<file path="src/rtl/spi_fetch_ctrl.sv">
// spi_fetch_ctrl: turns CPU instruction-fetch / data requests into SPI master commands,
//   keeping an instruction stream open across sequential fetches with a one-entry prefetch buffer.
// Latency: request accept -> spi_start 1 cycle; spi_done -> resp_valid 1 cycle (buffer hit: accept -> resp 1 cycle).
// Backpressure: req_ready low while a transaction is in flight (WAIT/STOP) or a streamed fetch is pending.
// Ports: clk/rst_n (sync active-low); req_* CPU request (valid/ready); resp_* one-cycle response pulse;
//   spi_start/stop/cont command pulses and spi_* transaction parameters to the master; spi_data_out/spi_done from it.
module spi_fetch_ctrl (
    input  logic        clk,
    input  logic        rst_n,
    input  logic        req_valid,
    output logic        req_ready,
    input  logic [23:0] req_addr,
    input  logic        req_is_instr,
    input  logic        req_write,
    input  logic [5:0]  req_len,
    input  logic [31:0] req_wdata,
    output logic        resp_valid,
    output logic [31:0] resp_data,
    output logic        resp_compressed,
    output logic        spi_start,
    output logic        spi_stop,
    output logic        spi_cont,
    output logic        spi_write_enable,
    output logic        spi_is_instr,
    output logic [23:0] spi_addr,
    output logic [5:0]  spi_data_len,
    output logic [31:0] spi_data_in,
    input  logic [31:0] spi_data_out,
    input  logic        spi_done
);

    typedef enum logic [1:0] {
        ST_IDLE,
        ST_WAIT,
        ST_STREAM,
        ST_STOP
    } state_t;

    state_t      state_q;

    // Registered outputs
    logic        req_ready_q;
    logic        resp_valid_q;
    logic [31:0] resp_data_q;
    logic        resp_cmp_q;
    logic        spi_start_q;
    logic        spi_stop_q;
    logic        spi_cont_q;
    logic        spi_we_q;
    logic        spi_is_instr_q;
    logic [23:0] spi_addr_q;
    logic [5:0]  spi_len_q;
    logic [31:0] spi_wdata_q;

    // Stream tracking: address of the next sequential instruction, prefetch buffer, pending fetch
    logic [23:0] next_addr_q;
    logic        buf_vld_q;
    logic [31:0] buf_data_q;
    logic        buf_cmp_q;
    logic        pend_q;

    // Request captured on a stream miss, replayed after the STOP cycle
    logic [23:0] lat_addr_q;
    logic        lat_is_instr_q;
    logic        lat_we_q;
    logic [5:0]  lat_len_q;
    logic [31:0] lat_wdata_q;

    // Combinational helpers
    logic        accept_d;
    logic        hit_d;
    logic        req_we_d;
    logic [5:0]  req_len_d;
    logic        done_cmp_d;
    logic [31:0] done_word_d;
    logic [23:0] done_step_d;
    logic [23:0] buf_step_d;

    always_comb begin
        accept_d  = req_valid && req_ready_q;
        hit_d     = accept_d && req_is_instr && (req_addr == next_addr_q);
        // Writes only exist for data accesses; instruction fetches always move one 32-bit word
        req_we_d  = req_write && !req_is_instr;
        req_len_d = req_is_instr ? 6'd32 : req_len;
        // The master returns bytes in flash order {b0,b1,b2,b3}; b0 carries the RISC-V length bits
        done_cmp_d  = (spi_data_out[25:24] != 2'b11);
        done_word_d = done_cmp_d
                    ? {16'h0000, spi_data_out[23:16], spi_data_out[31:24]}
                    : {spi_data_out[7:0], spi_data_out[15:8], spi_data_out[23:16], spi_data_out[31:24]};
        done_step_d = done_cmp_d ? 24'd2 : 24'd4;
        buf_step_d  = buf_cmp_q ? 24'd2 : 24'd4;
    end

    always_ff @(posedge clk) begin
        if (!rst_n) begin
            state_q        <= ST_IDLE;
            req_ready_q    <= 1'b1;
            resp_valid_q   <= 1'b0;
            resp_data_q    <= '0;
            resp_cmp_q     <= 1'b0;
            spi_start_q    <= 1'b0;
            spi_stop_q     <= 1'b0;
            spi_cont_q     <= 1'b0;
            spi_we_q       <= 1'b0;
            spi_is_instr_q <= 1'b0;
            spi_addr_q     <= '0;
            spi_len_q      <= '0;
            spi_wdata_q    <= '0;
            next_addr_q    <= '0;
            buf_vld_q      <= 1'b0;
            buf_data_q     <= '0;
            buf_cmp_q      <= 1'b0;
            pend_q         <= 1'b0;
            lat_addr_q     <= '0;
            lat_is_instr_q <= 1'b0;
            lat_we_q       <= 1'b0;
            lat_len_q      <= '0;
            lat_wdata_q    <= '0;
        end else begin
            // Command and response strobes are single-cycle pulses
            spi_start_q  <= 1'b0;
            spi_stop_q   <= 1'b0;
            spi_cont_q   <= 1'b0;
            resp_valid_q <= 1'b0;

            case (state_q)
                ST_IDLE: begin
                    if (accept_d) begin
                        spi_addr_q     <= req_addr;
                        spi_is_instr_q <= req_is_instr;
                        spi_we_q       <= req_we_d;
                        spi_len_q      <= req_len_d;
                        spi_wdata_q    <= req_wdata;
                        spi_start_q    <= 1'b1;
                        req_ready_q    <= 1'b0;
                        state_q        <= ST_WAIT;
                    end
                end

                ST_WAIT: begin
                    if (spi_done) begin
                        resp_valid_q <= 1'b1;
                        req_ready_q  <= 1'b1;
                        if (spi_is_instr_q) begin
                            resp_data_q <= done_word_d;
                            resp_cmp_q  <= done_cmp_d;
                            next_addr_q <= spi_addr_q + done_step_d;
                            buf_vld_q   <= 1'b0;
                            pend_q      <= 1'b0;
                            state_q     <= ST_STREAM;
                        end else begin
                            resp_data_q <= spi_we_q ? 32'h0 : spi_data_out;
                            resp_cmp_q  <= 1'b0;
                            state_q     <= ST_IDLE;
                        end
                    end
                end

                ST_STREAM: begin
                    if (accept_d && !hit_d) begin
                        // Miss: close the stream; any word arriving now is dropped with it
                        lat_addr_q     <= req_addr;
                        lat_is_instr_q <= req_is_instr;
                        lat_we_q       <= req_we_d;
                        lat_len_q      <= req_len_d;
                        lat_wdata_q    <= req_wdata;
                        buf_vld_q      <= 1'b0;
                        spi_stop_q     <= 1'b1;
                        req_ready_q    <= 1'b0;
                        state_q        <= ST_STOP;
                    end else if (hit_d) begin
                        spi_cont_q <= 1'b1;
                        if (buf_vld_q) begin
                            resp_valid_q <= 1'b1;
                            resp_data_q  <= buf_data_q;
                            resp_cmp_q   <= buf_cmp_q;
                            next_addr_q  <= next_addr_q + buf_step_d;
                            // A word landing in the same cycle refills the slot just freed
                            buf_vld_q    <= spi_done;
                            if (spi_done) begin
                                buf_data_q <= done_word_d;
                                buf_cmp_q  <= done_cmp_d;
                            end
                        end else if (spi_done) begin
                            resp_valid_q <= 1'b1;
                            resp_data_q  <= done_word_d;
                            resp_cmp_q   <= done_cmp_d;
                            next_addr_q  <= next_addr_q + done_step_d;
                        end else begin
                            pend_q      <= 1'b1;
                            req_ready_q <= 1'b0;
                        end
                    end else if (spi_done) begin
                        if (pend_q) begin
                            resp_valid_q <= 1'b1;
                            resp_data_q  <= done_word_d;
                            resp_cmp_q   <= done_cmp_d;
                            next_addr_q  <= next_addr_q + done_step_d;
                            pend_q       <= 1'b0;
                            req_ready_q  <= 1'b1;
                        end else if (!buf_vld_q) begin
                            buf_vld_q  <= 1'b1;
                            buf_data_q <= done_word_d;
                            buf_cmp_q  <= done_cmp_d;
                        end else begin
                            // Overflow: nobody consumed the buffered word, give up on the stream
                            buf_vld_q  <= 1'b0;
                            spi_stop_q <= 1'b1;
                            state_q    <= ST_IDLE;
                        end
                    end
                end

                ST_STOP: begin
                    spi_addr_q     <= lat_addr_q;
                    spi_is_instr_q <= lat_is_instr_q;
                    spi_we_q       <= lat_we_q;
                    spi_len_q      <= lat_len_q;
                    spi_wdata_q    <= lat_wdata_q;
                    spi_start_q    <= 1'b1;
                    state_q        <= ST_WAIT;
                end

                default: begin
                    state_q     <= ST_IDLE;
                    req_ready_q <= 1'b1;
                end
            endcase
        end
    end

    assign req_ready        = req_ready_q;
    assign resp_valid       = resp_valid_q;
    assign resp_data        = resp_data_q;
    assign resp_compressed  = resp_cmp_q;
    assign spi_start        = spi_start_q;
    assign spi_stop         = spi_stop_q;
    assign spi_cont         = spi_cont_q;
    assign spi_write_enable = spi_we_q;
    assign spi_is_instr     = spi_is_instr_q;
    assign spi_addr         = spi_addr_q;
    assign spi_data_len     = spi_len_q;
    assign spi_data_in      = spi_wdata_q;

endmodule
</file>
<file path="config.mk">
export PLATFORM = asap7
export DESIGN_NAME = spi_fetch_ctrl
export DESIGN_NICKNAME = d
export VERILOG_FILES = /design/src/rtl/spi_fetch_ctrl.sv
export SDC_FILE = /design/constraint.sdc
export NUM_CORES = 1
export LEC_CHECK = 0
export BUFFER_PORTS_ARGS = -buffer_cell BUFx2_ASAP7_75t_R
export CAP_MARGIN = 5
export CORE_AREA = 1 1 20.4 20.6
export CORNER = BC
export DETAILED_ROUTE_END_ITERATION = 12
export DIE_AREA = 0 0 21.4 21.6
export GPL_ROUTABILITY_DRIVEN = 0
export GPL_TIMING_DRIVEN = 0
export PLACE_DENSITY = 0.75
export SYNTH_ARGS = -nofsm -noshare
export SYNTH_HDL_FRONTEND = slang
export SYNTH_SLANG_ARGS = --single-unit
</file>
<file path="constraint.sdc">
# times in ps, capacitances in fF
create_clock -name clk -period 260 [get_ports clk]
set_input_delay 39 -clock clk [delete_from_list [all_inputs] [get_ports clk]]
set_output_delay 39 -clock clk [all_outputs]
set_load 10 [all_outputs]
</file>
==> results.py, run 1 <==
metrics = {
    "worst_setup_path": {
        "crit_end": "next_addr_q[1]",
        "startpoint": "next_addr_q[13]",
        "path_cells": "BUFx6f, XNOR2x1, OR4x1, OR4x1, OR3x1, AOI221x1, AOI21x1, BUFx6f, AO21x1, OA211x2",
        "critical_path.endpoint_type": "flip-flop",
        "path_max_fanout": 8,
        "critPathSlowestCell": "DFFHQNx1",
        "reg2reg_from": "next_addr_q[13]",
        "critical_path_arrival_ps": 364,
        "worst-r2r-setup-slack_ps": -36,
        "crit_family": "compound AO/OA/AOI/OAI gates",
        "required_ps": 328,
        "cp.depth": 10,
        "worstSetupPathType": "flip-flop to flip-flop",
        "r2r_cells": 10,
        "path_buf_inv": 2,
        "worst_setup_path_start_kind": "flip-flop",
        "r2r_end": "next_addr_q[1]",
        "slowest_delay_ps": 38,
    },
    "timing": {
        "rsz0062_at_grt": "yes",
        "layout_setup_ws_ps": -35.9,
        "hold_slack_ps": 5.15,
        "worst_pin_slew_ps": 56.7,
        "setup_viol": 154,
        "period_minus_slack_ps": 296,
        "fmax_mhz": 3380,
        "finClkSkew_ps": 6.57,
        "fin_crit_sh_pct": 114,
        "slew_headroom_pct": 82.3,
        "hold_viol": 0,
        "drv_slew": 0,
    },
    "place": {
        "dp_hpwl_um": 3690,
        "post-place-ws_ps": -59.2,
        "placed_cell_area_um2": 206,
        "port_buffers": 199,
        "dp_cells": 1831,
    },
    "clock_network": {
        "clk_latency_ps": 77,
        "clkSlewWorstSetupHoldPaths_ps": 13,
        "htree_levels": 1,
        "cts_sinks": 227,
        "clockBufferDepth": 3,
        "cts_tree": "done",
        "cts_buffers": 27,
        "root_buffer": "BUFx4",
    },
    "power": {
        "peakVddDrop_mv": 4.88,
        "p_leak_nw": 167,
        "swShare_pct": 29.1,
        "p_per_area_mw_per_mm2": 14600,
        "total_power_mw": 3.35,
        "pwr-share-comb_pct": 23.3,
        "seq_power_share_pct": 42.9,
        "clkPwrFrac_pct": 33.8,
        "p_sw_mw": 0.976,
        "internal_power_mw": 2.38,
    },
    "grt": {
        "grt_max_degree": 15,
        "grt_use_total_pct": 13.0,
        "overflow": 0,
        "grt_pass1_wl_um": 7670,
        "first_global_vias": 14200,
    },
    "routing": {
        "num_vias": 15800,
        "wirelength_um": 5150,
        "route.detailed.wl_per_inst_um": 2.49,
        "postRouteAntennaNets": 0,
        "drt-initial-drc-count": 412,
        "avgViaCountPerCell": 7.66,
        "drt_first_pass_iters": 4,
        "route.detailed.drc": 0,
    },
    "synthesis": {
        "synth_top_cell_by_area": "DFFHQNx1",
        "netlist_area_um2": 186,
        "synth-seq-cells": 227,
        "synth_top_area_share_pct": 35.7,
        "ys_warn_count": 1,
        "synth_most_common_cell": "DFFHQNx1",
        "ys_seq_area_share_pct": 35.7,
        "synth_area_per_cell_um2": 0.125,
        "netlist_instances": 1488,
        "synthTopCellsByCount": "227 x DFFHQNx1, 167 x OA211x2, 159 x INVx1",
        "synth.distinct_cells": 36,
        "synth_ff_type": "DFFHQNx1",
        "synthArstFlopShare_pct": 0,
        "synth_area_leaders": "DFFHQNx1 36%, OA211x2 10%, OA21x2 8.7%, NAND2x1 7.4%, NOR2x1 4.9%",
        "syn_nets": 1588,
    },
    "die": {
        "chipWidth_um": 21.4,
        "fp.dieArea_um2": 462,
        "io_pins": 202,
        "row_count": 72,
        "coreArea_um2": 376,
        "start_util_pct": 49.4,
        "die_height_um": 21.6,
    },
    "min_path": {
        "holdCritPathClass": "input pin to flip-flop",
        "hold_start": "req_addr[10]",
    },
    "flow_run": {
        "drv_cap": 0,
    },
    "layout": {
        "drive_gt1_share_pct": 54.0,
        "final_cells": 2064,
        "syn_to_final_growth_pct": 24.1,
        "diodes": 0,
        "n_fill_cell": 1905,
        "regArea_um2": 66.4,
        "final_area_um2": 230,
        "layout.nets": 2002,
        "multi_input_area_um2": 103,
    },
    "run_status": {
        "status": "finished with violations",
        "violations": "setup timing",
    },
}
-- layout make-up --
cell class / count / share of cell area [%]
Tap cell: 144 / 1.82
Buffer: 128 / 5.53
Timing Repair Buffer: 387 / 13.2
Sequential cell: 227 / 28.8
Multi-Input combinational cell: 972 / 44.7
Inverter: 159 / 3.03
Clock buffer: 44 / 2.85
Clock inverter: 3 / 0.114
-- layout by cell type (no fill, tap or decap), types with 8 or more instances in the layout --
master / Yosys / layout
AND2x2: 47 / 46
AND3x1: 38 / 38
AND4x1: 11 / 10
AO21x1: 52 / 51
AO221x1: 19 / 19
AO222x2: 16 / 16
AO32x1: 8 / 8
AOI21x1: 11 / 11
BUFx12f: 0 / 13
BUFx2: 106 / 437
BUFx3: 19 / 40
BUFx6f: 3 / 33
BUFx8: 0 / 24
DFFHQNx1: 227 / 216
DFFHQNx2: 0 / 11
INVx1: 159 / 157
NAND2x1: 156 / 155
NOR2x1: 103 / 102
OA211x2: 167 / 167
OA21x2: 158 / 158
OAI21x1: 13 / 13
OR2x2: 17 / 16
OR3x1: 41 / 40
OR4x1: 33 / 31
XNOR2x1: 10 / 10
XNOR2x2: 24 / 24
XOR2x2: 19 / 19
-- power by group through the flow --
stage	clock network [mW]	registers, mW	logic (mW)
3_5_place_dp	0	1.48	0.714
3_3_place_gp	0	1.48	0.712
2_1_floorplan	0	1.47	0.557
6_report	1.13	1.44	0.781
4_1_cts	1.13	1.44	0.776
5_1_grt	1.18	1.44	0.805
-- worst reg2reg max path, stage by stage, from the launching register on --
cell and delay (ps):
DFFHQNx1 38, BUFx6f 18, XNOR2x1 20, OR4x1 26
OR4x1 36, OR3x1 31, AOI221x1 25, AOI21x1 28
BUFx6f 25, AO21x1 17, OA211x2 25
-- logic make-up (layout without fill, tap and decap cells) --
logic type / Yosys count / in the layout / synth area share, %
AOI/OAI and AO/OA: 460 / 460 / 28.2
xor gates and xnor gates: 53 / 53 / 4.66
buffers and inverters: 289 / 721 / 9.17
DFF: 227 / 227 / 35.7
and+or+nand+nor: 459 / 459 / 22.3
-- sequential cells by signal, indices dropped and copies added, names as in the netlist, 2 cells and up --
register and flops:
resp_data 32, spi_addr 24, lat_addr_q 24, next_addr_q 24, spi_data_in 32, lat_len_q 6, spi_data_len 6, buf_data_q 32
state_q 2, lat_wdata_q 32
-- what timing repair did --
item / in CTS / in global routing
hold buffers: 144 / 1
endpoints found under the setup margin: 155 / 155
endpoints found under the hold margin: 134 / 1
setup buffers: 25 / 7
gates cloned: 11 / 0
resized for setup: 67 / 9
pin swaps: 10 / 11
-- worst min-delay path by stage --
stage | endpoint | slack (ps) | cells after the start
2_1_floorplan | lat_len_q[0] | 43 | 2
3_3_place_gp | lat_len_q[3] | 45 | 2
3_5_place_dp | lat_len_q[4] | 45 | 2
4_1_cts | lat_addr_q[10] | 0.4 | 3
5_1_grt | lat_addr_q[19] | 0.4 | 3
6_report | lat_addr_q[10] | 5 | 3
-- per-layer routing --
| layer | GRT usage (%) | up-vias | wire length, um |
|---|---|---|---|
| M3 | 27.0 | 1230 | 2500 |
| M7 | 0 | - | 0 |
| M4 | 3.52 | 173 | 651 |
| M2 | 29.8 | 8445 | 1840 |
| M6 | 0 | 0 | 0 |
| M1 | - | 5953 | - |
| M5 | 2.72 | 0 | 164 |
-- per-stage QoR --
step | TNS [ps] | util (%)
finish | -2958 | 61.3
global route | -3311 | 61.3
detailed placement | -5973 | 54.9
CTS | -2834 | 61.0
global placement | -6001 | 54.9
floorplan | -1482 | -
Note: power is estimated with default switching activity, not from simulation.
==> run 2, diff against run 1 <==
CORE_AREA = 1.5 1.5 20.9 21.1   (was 1 1 20.4 20.6)
DIE_AREA = 0 0 22.4 22.6   (was 0 0 21.4 21.6)
SETUP_SLACK_MARGIN = 15.0   (was not set)
==> results.py, run 2 (synthesized netlist as in run 1, its figures left out) <==
metrics = {
    "clock_network": {
        "cts_sinks": 227,
        "clk_latency_ps": 78,
        "clkSlewWorstSetupHoldPaths_ps": 13,
        "htree_levels": 1,
        "cts_buffers": 28,
        "cts_tree": "done",
        "clockBufferDepth": 3,
        "root_buffer": "BUFx4",
    },
    "layout": {
        "layout.nets": 2023,
        "n_fill_cell": 1916,
        "final_cell_mix": "433 x BUFx2, 216 x DFFHQNx1, 167 x OA211x2",
        "diodes": 0,
        "syn_to_final_growth_pct": 25.3,
        "drive_gt1_share_pct": 54.5,
        "final_common_cell": "BUFx2",
        "fin_util_pct": 61.7,
    },
    "routing": {
        "wl_m2_um": 1910,
        "route.m3.wl_um": 2570,
        "wl_m4_um": 646,
        "route.detailed.wl_per_inst_um": 2.55,
        "avgViaCountPerCell": 7.64,
        "wirelength_um": 5310,
        "drt_first_pass_iters": 4,
        "route.detailed.drc": 0,
        "postRouteAntennaNets": 0,
        "num_vias": 15900,
        "drt-initial-drc-count": 407,
    },
    "worst_setup_path": {
        "cp.depth": 10,
        "critical_path.endpoint_type": "flip-flop",
        "critPathSlowestCell": "DFFHQNx2",
        "path_max_fanout": 8,
        "worstSetupPathType": "flip-flop to flip-flop",
        "crit_family": "compound AO/OA/AOI/OAI gates",
        "path_cells": "XNOR2x2, OR4x1, OR4x1, OR3x1, BUFx6f, AOI221x1, AO21x2, BUFx6f, OA21x2, OA21x2",
        "path_buf_inv": 2,
        "critical_path_arrival_ps": 365,
        "required_ps": 324,
        "worst_setup_path_start_kind": "flip-flop",
        "r2r_cells": 10,
        "slowest_delay_ps": 46,
    },
    "run_status": {
        "status": "finished with violations",
        "violations": "setup timing",
    },
    "timing": {
        "fmax_mhz": 3320,
        "fin_crit_sh_pct": 116,
        "rsz0062_at_grt": "yes",
        "finClkSkew_ps": 8.32,
        "hold_viol": 0,
        "worst_pin_slew_ps": 48.9,
        "slew_headroom_pct": 84.7,
        "hold_slack_ps": 4.03,
        "layout_setup_ws_ps": -40.9,
        "period_minus_slack_ps": 301,
        "setup_viol": 155,
        "drv_slew": 0,
    },
    "grt": {
        "grt_pass1_wl_um": 7890,
        "grt_max_degree": 15,
        "grt_use_total_pct": 12.1,
        "grt_use_m4_pct": 3.25,
        "first_global_vias": 14500,
        "grt_util_m2_pct": 27.1,
        "overflow": 0,
        "grtUsagem3_pct": 25.2,
        "grt-busiest-layer": "M2",
    },
    "flow_run": {
        "drv_cap": 0,
    },
    "die": {
        "chipWidth_um": 22.4,
        "fp.dieArea_um2": 506,
        "io_pins": 202,
        "start_util_pct": 49.2,
        "row_count": 72,
        "coreArea_um2": 377,
        "die_height_um": 22.6,
    },
    "min_path": {
        "hold_depth": 3,
        "holdCritPathClass": "input pin to flip-flop",
    },
    "power": {
        "internal_power_mw": 2.37,
        "p_per_area_mw_per_mm2": 14300,
        "seq_power_share_pct": 43.2,
        "pwr-share-comb_pct": 23.6,
        "p_sw_mw": 0.968,
        "swShare_pct": 29.0,
        "peakVddDrop_mv": 5.34,
        "clkPwrFrac_pct": 33.3,
        "p_leak_nw": 172,
    },
    "place": {
        "dp_hpwl_um": 3810,
        "post-place-ws_ps": -60.4,
        "port_buffers": 199,
    },
}
run 2: cell types whose count changed in the layout (fill, tap and decap cells not counted), sizes merged:
cell / before / now
INV: 162 / 160
BUF: 559 / 578
run 2: power groups by stage:
stage / Combinational (mW) / Sequential (mW) / Clock (mW)
floorplan: 0.557 / 1.47 / 0
global route: 0.811 / 1.44 / 1.15
detailed placement: 0.717 / 1.48 / 0
finish: 0.786 / 1.44 / 1.11
global placement: 0.714 / 1.48 / 0
CTS: 0.778 / 1.44 / 1.11
run 2: tightest hold or removal path: stages:
cell	delay (ps)
BUFx2	11
BUFx2	18
OA211x2	24
run 2: final timing paths:
check             startpoint        endpoint  slack, ps
max          next_addr_q[21]   resp_data[21]        -41
min             req_addr[13]  lat_addr_q[13]          4
max reg2reg  next_addr_q[21]   resp_data[21]        -41
min reg2reg     lat_len_q[4]    lat_len_q[4]         45
run 2: metal layers:
metal  vias up  share of wire (%)
M1        5995                  -
M2        8516                 36
M3        1218                 48
M4         180                 12
M5           0                3.6
M6           0                  0
M7           -                  0
run 2: repair_timing:
| item | 4_1_cts | 5_1_grt |
|---|---|---|
| resized for setup | 70 | 33 |
| cloned | 15 | 6 |
| hold buffers | 142 | 5 |
| setup buffers | 23 | 15 |
| pin swaps | 11 | 5 |
| endpoints found under the setup margin | 158 | 165 |
| hold endpoints to repair | 132 | 5 |
run 2: final cells by class:
class                   count  area (um^2)  area share, %
flip-flops and latches    227         66.4           28.5
repair buffers            405         32.2           13.8
clock buffers              43         6.47           2.78
multi-input cells         972          103           44.2
inverters                 159         7.00           3.01
well taps                 144         4.20           1.81
clock inverters             1       0.0729         0.0313
plain buffers             130         13.5           5.80
run 2: stage by stage:
stage	std cells	cell area (um^2)	power [mW]	setup TNS [ps]
3_5_place_dp	1831	207	2.20	-5894
3_3_place_gp	1831	207	2.19	-5746
5_1_grt	2081	233	3.41	-4368
4_1_cts	2055	229	3.33	-2955
2_1_floorplan	1488	188	2.03	-1498
6_report	2081	233	3.34	-3784
==> run 3, diff against run 2 <==
ABC_AREA = 0   (was not set)
PLACE_DENSITY = 0.71   (was 0.75)
==> results.py, run 3 (synthesized netlist as in run 1, its figures left out) <==
metrics = {
    "grt": {
        "grt_pass1_wl_um": 8080,
        "overflow": 0,
        "grt_max_degree": 15,
        "grt_use_total_pct": 12.4,
        "first_global_vias": 14500,
    },
    "routing": {
        "drt_first_pass_iters": 4,
        "drt-initial-drc-count": 304,
        "avgViaCountPerCell": 7.64,
        "postRouteAntennaNets": 0,
        "wirelength_um": 5450,
        "route.detailed.wl_per_inst_um": 2.57,
        "route.detailed.drc": 0,
        "route.m3.wl_um": 2600,
        "wl_m4_um": 694,
        "num_vias": 16200,
        "wl_m2_um": 2000,
    },
    "power": {
        "p_sw_mw": 0.996,
        "p_per_area_mw_per_mm2": 14400,
        "seq_power_share_pct": 42.1,
        "swShare_pct": 29.1,
        "clkPwrFrac_pct": 34.7,
        "pwr-share-comb_pct": 23.3,
        "peakVddDrop_mv": 5.15,
        "p_leak_nw": 179,
        "internal_power_mw": 2.42,
        "total_power_mw": 3.42,
    },
    "worst_setup_path": {
        "path_max_fanout": 7,
        "slowest_delay_ps": 47,
        "required_ps": 326,
        "worstSetupPathType": "flip-flop to flip-flop",
        "critical_path.endpoint_type": "flip-flop",
        "r2r_cells": 10,
        "critPathSlowestCell": "DFFHQNx2",
        "cp.depth": 10,
        "path_cells": "XNOR2x2, OR4x1, OR4x1, OR3x1, BUFx6f, AOI221x1, AO21x2, BUFx6f, OA21x2, OA21x2",
        "startpoint": "next_addr_q[20]",
        "worst_setup_path_start_kind": "flip-flop",
        "path_buf_inv": 2,
        "critical_path_arrival_ps": 362,
        "crit_family": "compound AO/OA/AOI/OAI gates",
        "reg2reg_from": "next_addr_q[20]",
    },
    "layout": {
        "final_cell_mix": "441 x BUFx2, 216 x DFFHQNx1, 167 x OA211x2",
        "drive_gt1_share_pct": 55.9,
        "diodes": 0,
        "final_common_cell": "BUFx2",
        "n_fill_cell": 1983,
        "syn_to_final_growth_pct": 28.3,
        "layout.nets": 2058,
    },
    "run_status": {
        "status": "finished with violations",
        "violations": "setup timing",
    },
    "timing": {
        "hold_viol": 0,
        "fin_crit_sh_pct": 114,
        "period_minus_slack_ps": 295,
        "finClkSkew_ps": 6.24,
        "drv_slew": 0,
        "worst_pin_slew_ps": 48.3,
        "slew_headroom_pct": 84.9,
        "layout_setup_ws_ps": -35.5,
        "fmax_mhz": 3380,
        "setup_tns_ps": -3709,
        "rsz0062_at_grt": "yes",
        "setup_viol": 158,
    },
    "clock_network": {
        "clk_latency_ps": 78,
        "clkSlewWorstSetupHoldPaths_ps": 13,
        "root_buffer": "BUFx4",
        "htree_levels": 1,
        "clockBufferDepth": 3,
        "cts_buffers": 27,
        "cts_sinks": 227,
        "cts_tree": "done",
    },
    "die": {
        "start_util_pct": 49.2,
        "row_count": 72,
        "io_pins": 202,
        "fp.dieArea_um2": 506,
        "chipWidth_um": 22.4,
        "die_height_um": 22.6,
        "coreArea_um2": 377,
    },
    "place": {
        "port_buffers": 199,
        "post-place-ws_ps": -58.9,
        "dp_hpwl_um": 3810,
    },
    "min_path": {
        "holdCritPathClass": "input pin to flip-flop",
        "hold_start": "req_wdata[29]",
        "hold_depth": 4,
    },
    "flow_run": {
        "drv_cap": 0,
    },
}
-- run 3: changes by cell type in the layout (fill, tap and decap cells not counted), moves of 3 or more --
cell,before,now
AO21x2,1,4
BUFx6f,48,58
BUFx2,433,441
AND5x2,0,3
AO21x1,52,49
BUFx4f,9,16
BUFx3,46,60
AND5x1,4,1
-- run 3: through the flow --
step / hold WS, ps / cell area [um^2] / utilization [%] / std cells
6_report: 5.97 / 238 / 63.2 / 2122
5_1_grt: 0.917 / 238 / 63.2 / 2122
4_1_cts: 0.539 / 235 / 62.3 / 2100
3_5_place_dp: 44.1 / 207 / 54.9 / 1831
3_3_place_gp: 43.9 / 207 / 54.9 / 1831
2_1_floorplan: 42.7 / 188 / - / 1488
-- run 3: what timing repair did --
action / in CTS / in global routing
hold buffers: 149 / 4
hold endpoints to repair: 139 / 4
resized for setup: 93 / 32
endpoints found under the setup margin: 156 / 171
cloned: 18 / 3
setup buffers: 53 / 15
pin swaps: 33 / 33
-- run 3: cell type report --
| class | instances | area, um^2 | share of cell area [%] |
|---|---|---|---|
| repair buffers | 441 | 36.2 | 15.2 |
| inverters | 159 | 6.98 | 2.93 |
| multi-input cells | 972 | 104 | 43.5 |
| clock inverters | 1 | 0.117 | 0.0490 |
| flip-flops and latches | 227 | 66.4 | 27.9 |
| well taps | 144 | 4.20 | 1.76 |
| plain buffers | 130 | 13.5 | 5.68 |
| clock buffers | 48 | 7.07 | 2.97 |
-- run 3: path summary, 6_finish.rpt --
check                         end  slack [ps]
setup reg to reg    resp_data[19]         -35
hold / removal    lat_wdata_q[29]           6
hold reg to reg      lat_len_q[3]          44
setup / recovery    resp_data[19]         -35
-- run 3: worst min-delay path, stage by stage --
cell and delay, ps:
BUFx2 10, BUFx2 13, BUFx2 12, OA211x2 21
-- run 3: routing by layer --
metal	up-vias	share of wire, %	GRT usage (%)
M1	6069	-	-
M2	8749	37	28.6
M3	1230	48	25.3
M4	167	13	3.76
M5	0	2.9	2.53
M6	0	0	0
M7	-	0	0
-- run 3: power by group through the flow --
stage / combinational (mW) / sequential [mW] / clock [mW]
global route: 0.820 / 1.44 / 1.23
detailed placement: 0.716 / 1.48 / 0
floorplan: 0.557 / 1.47 / 0
CTS: 0.789 / 1.44 / 1.18
finish: 0.796 / 1.44 / 1.19
global placement: 0.715 / 1.48 / 0
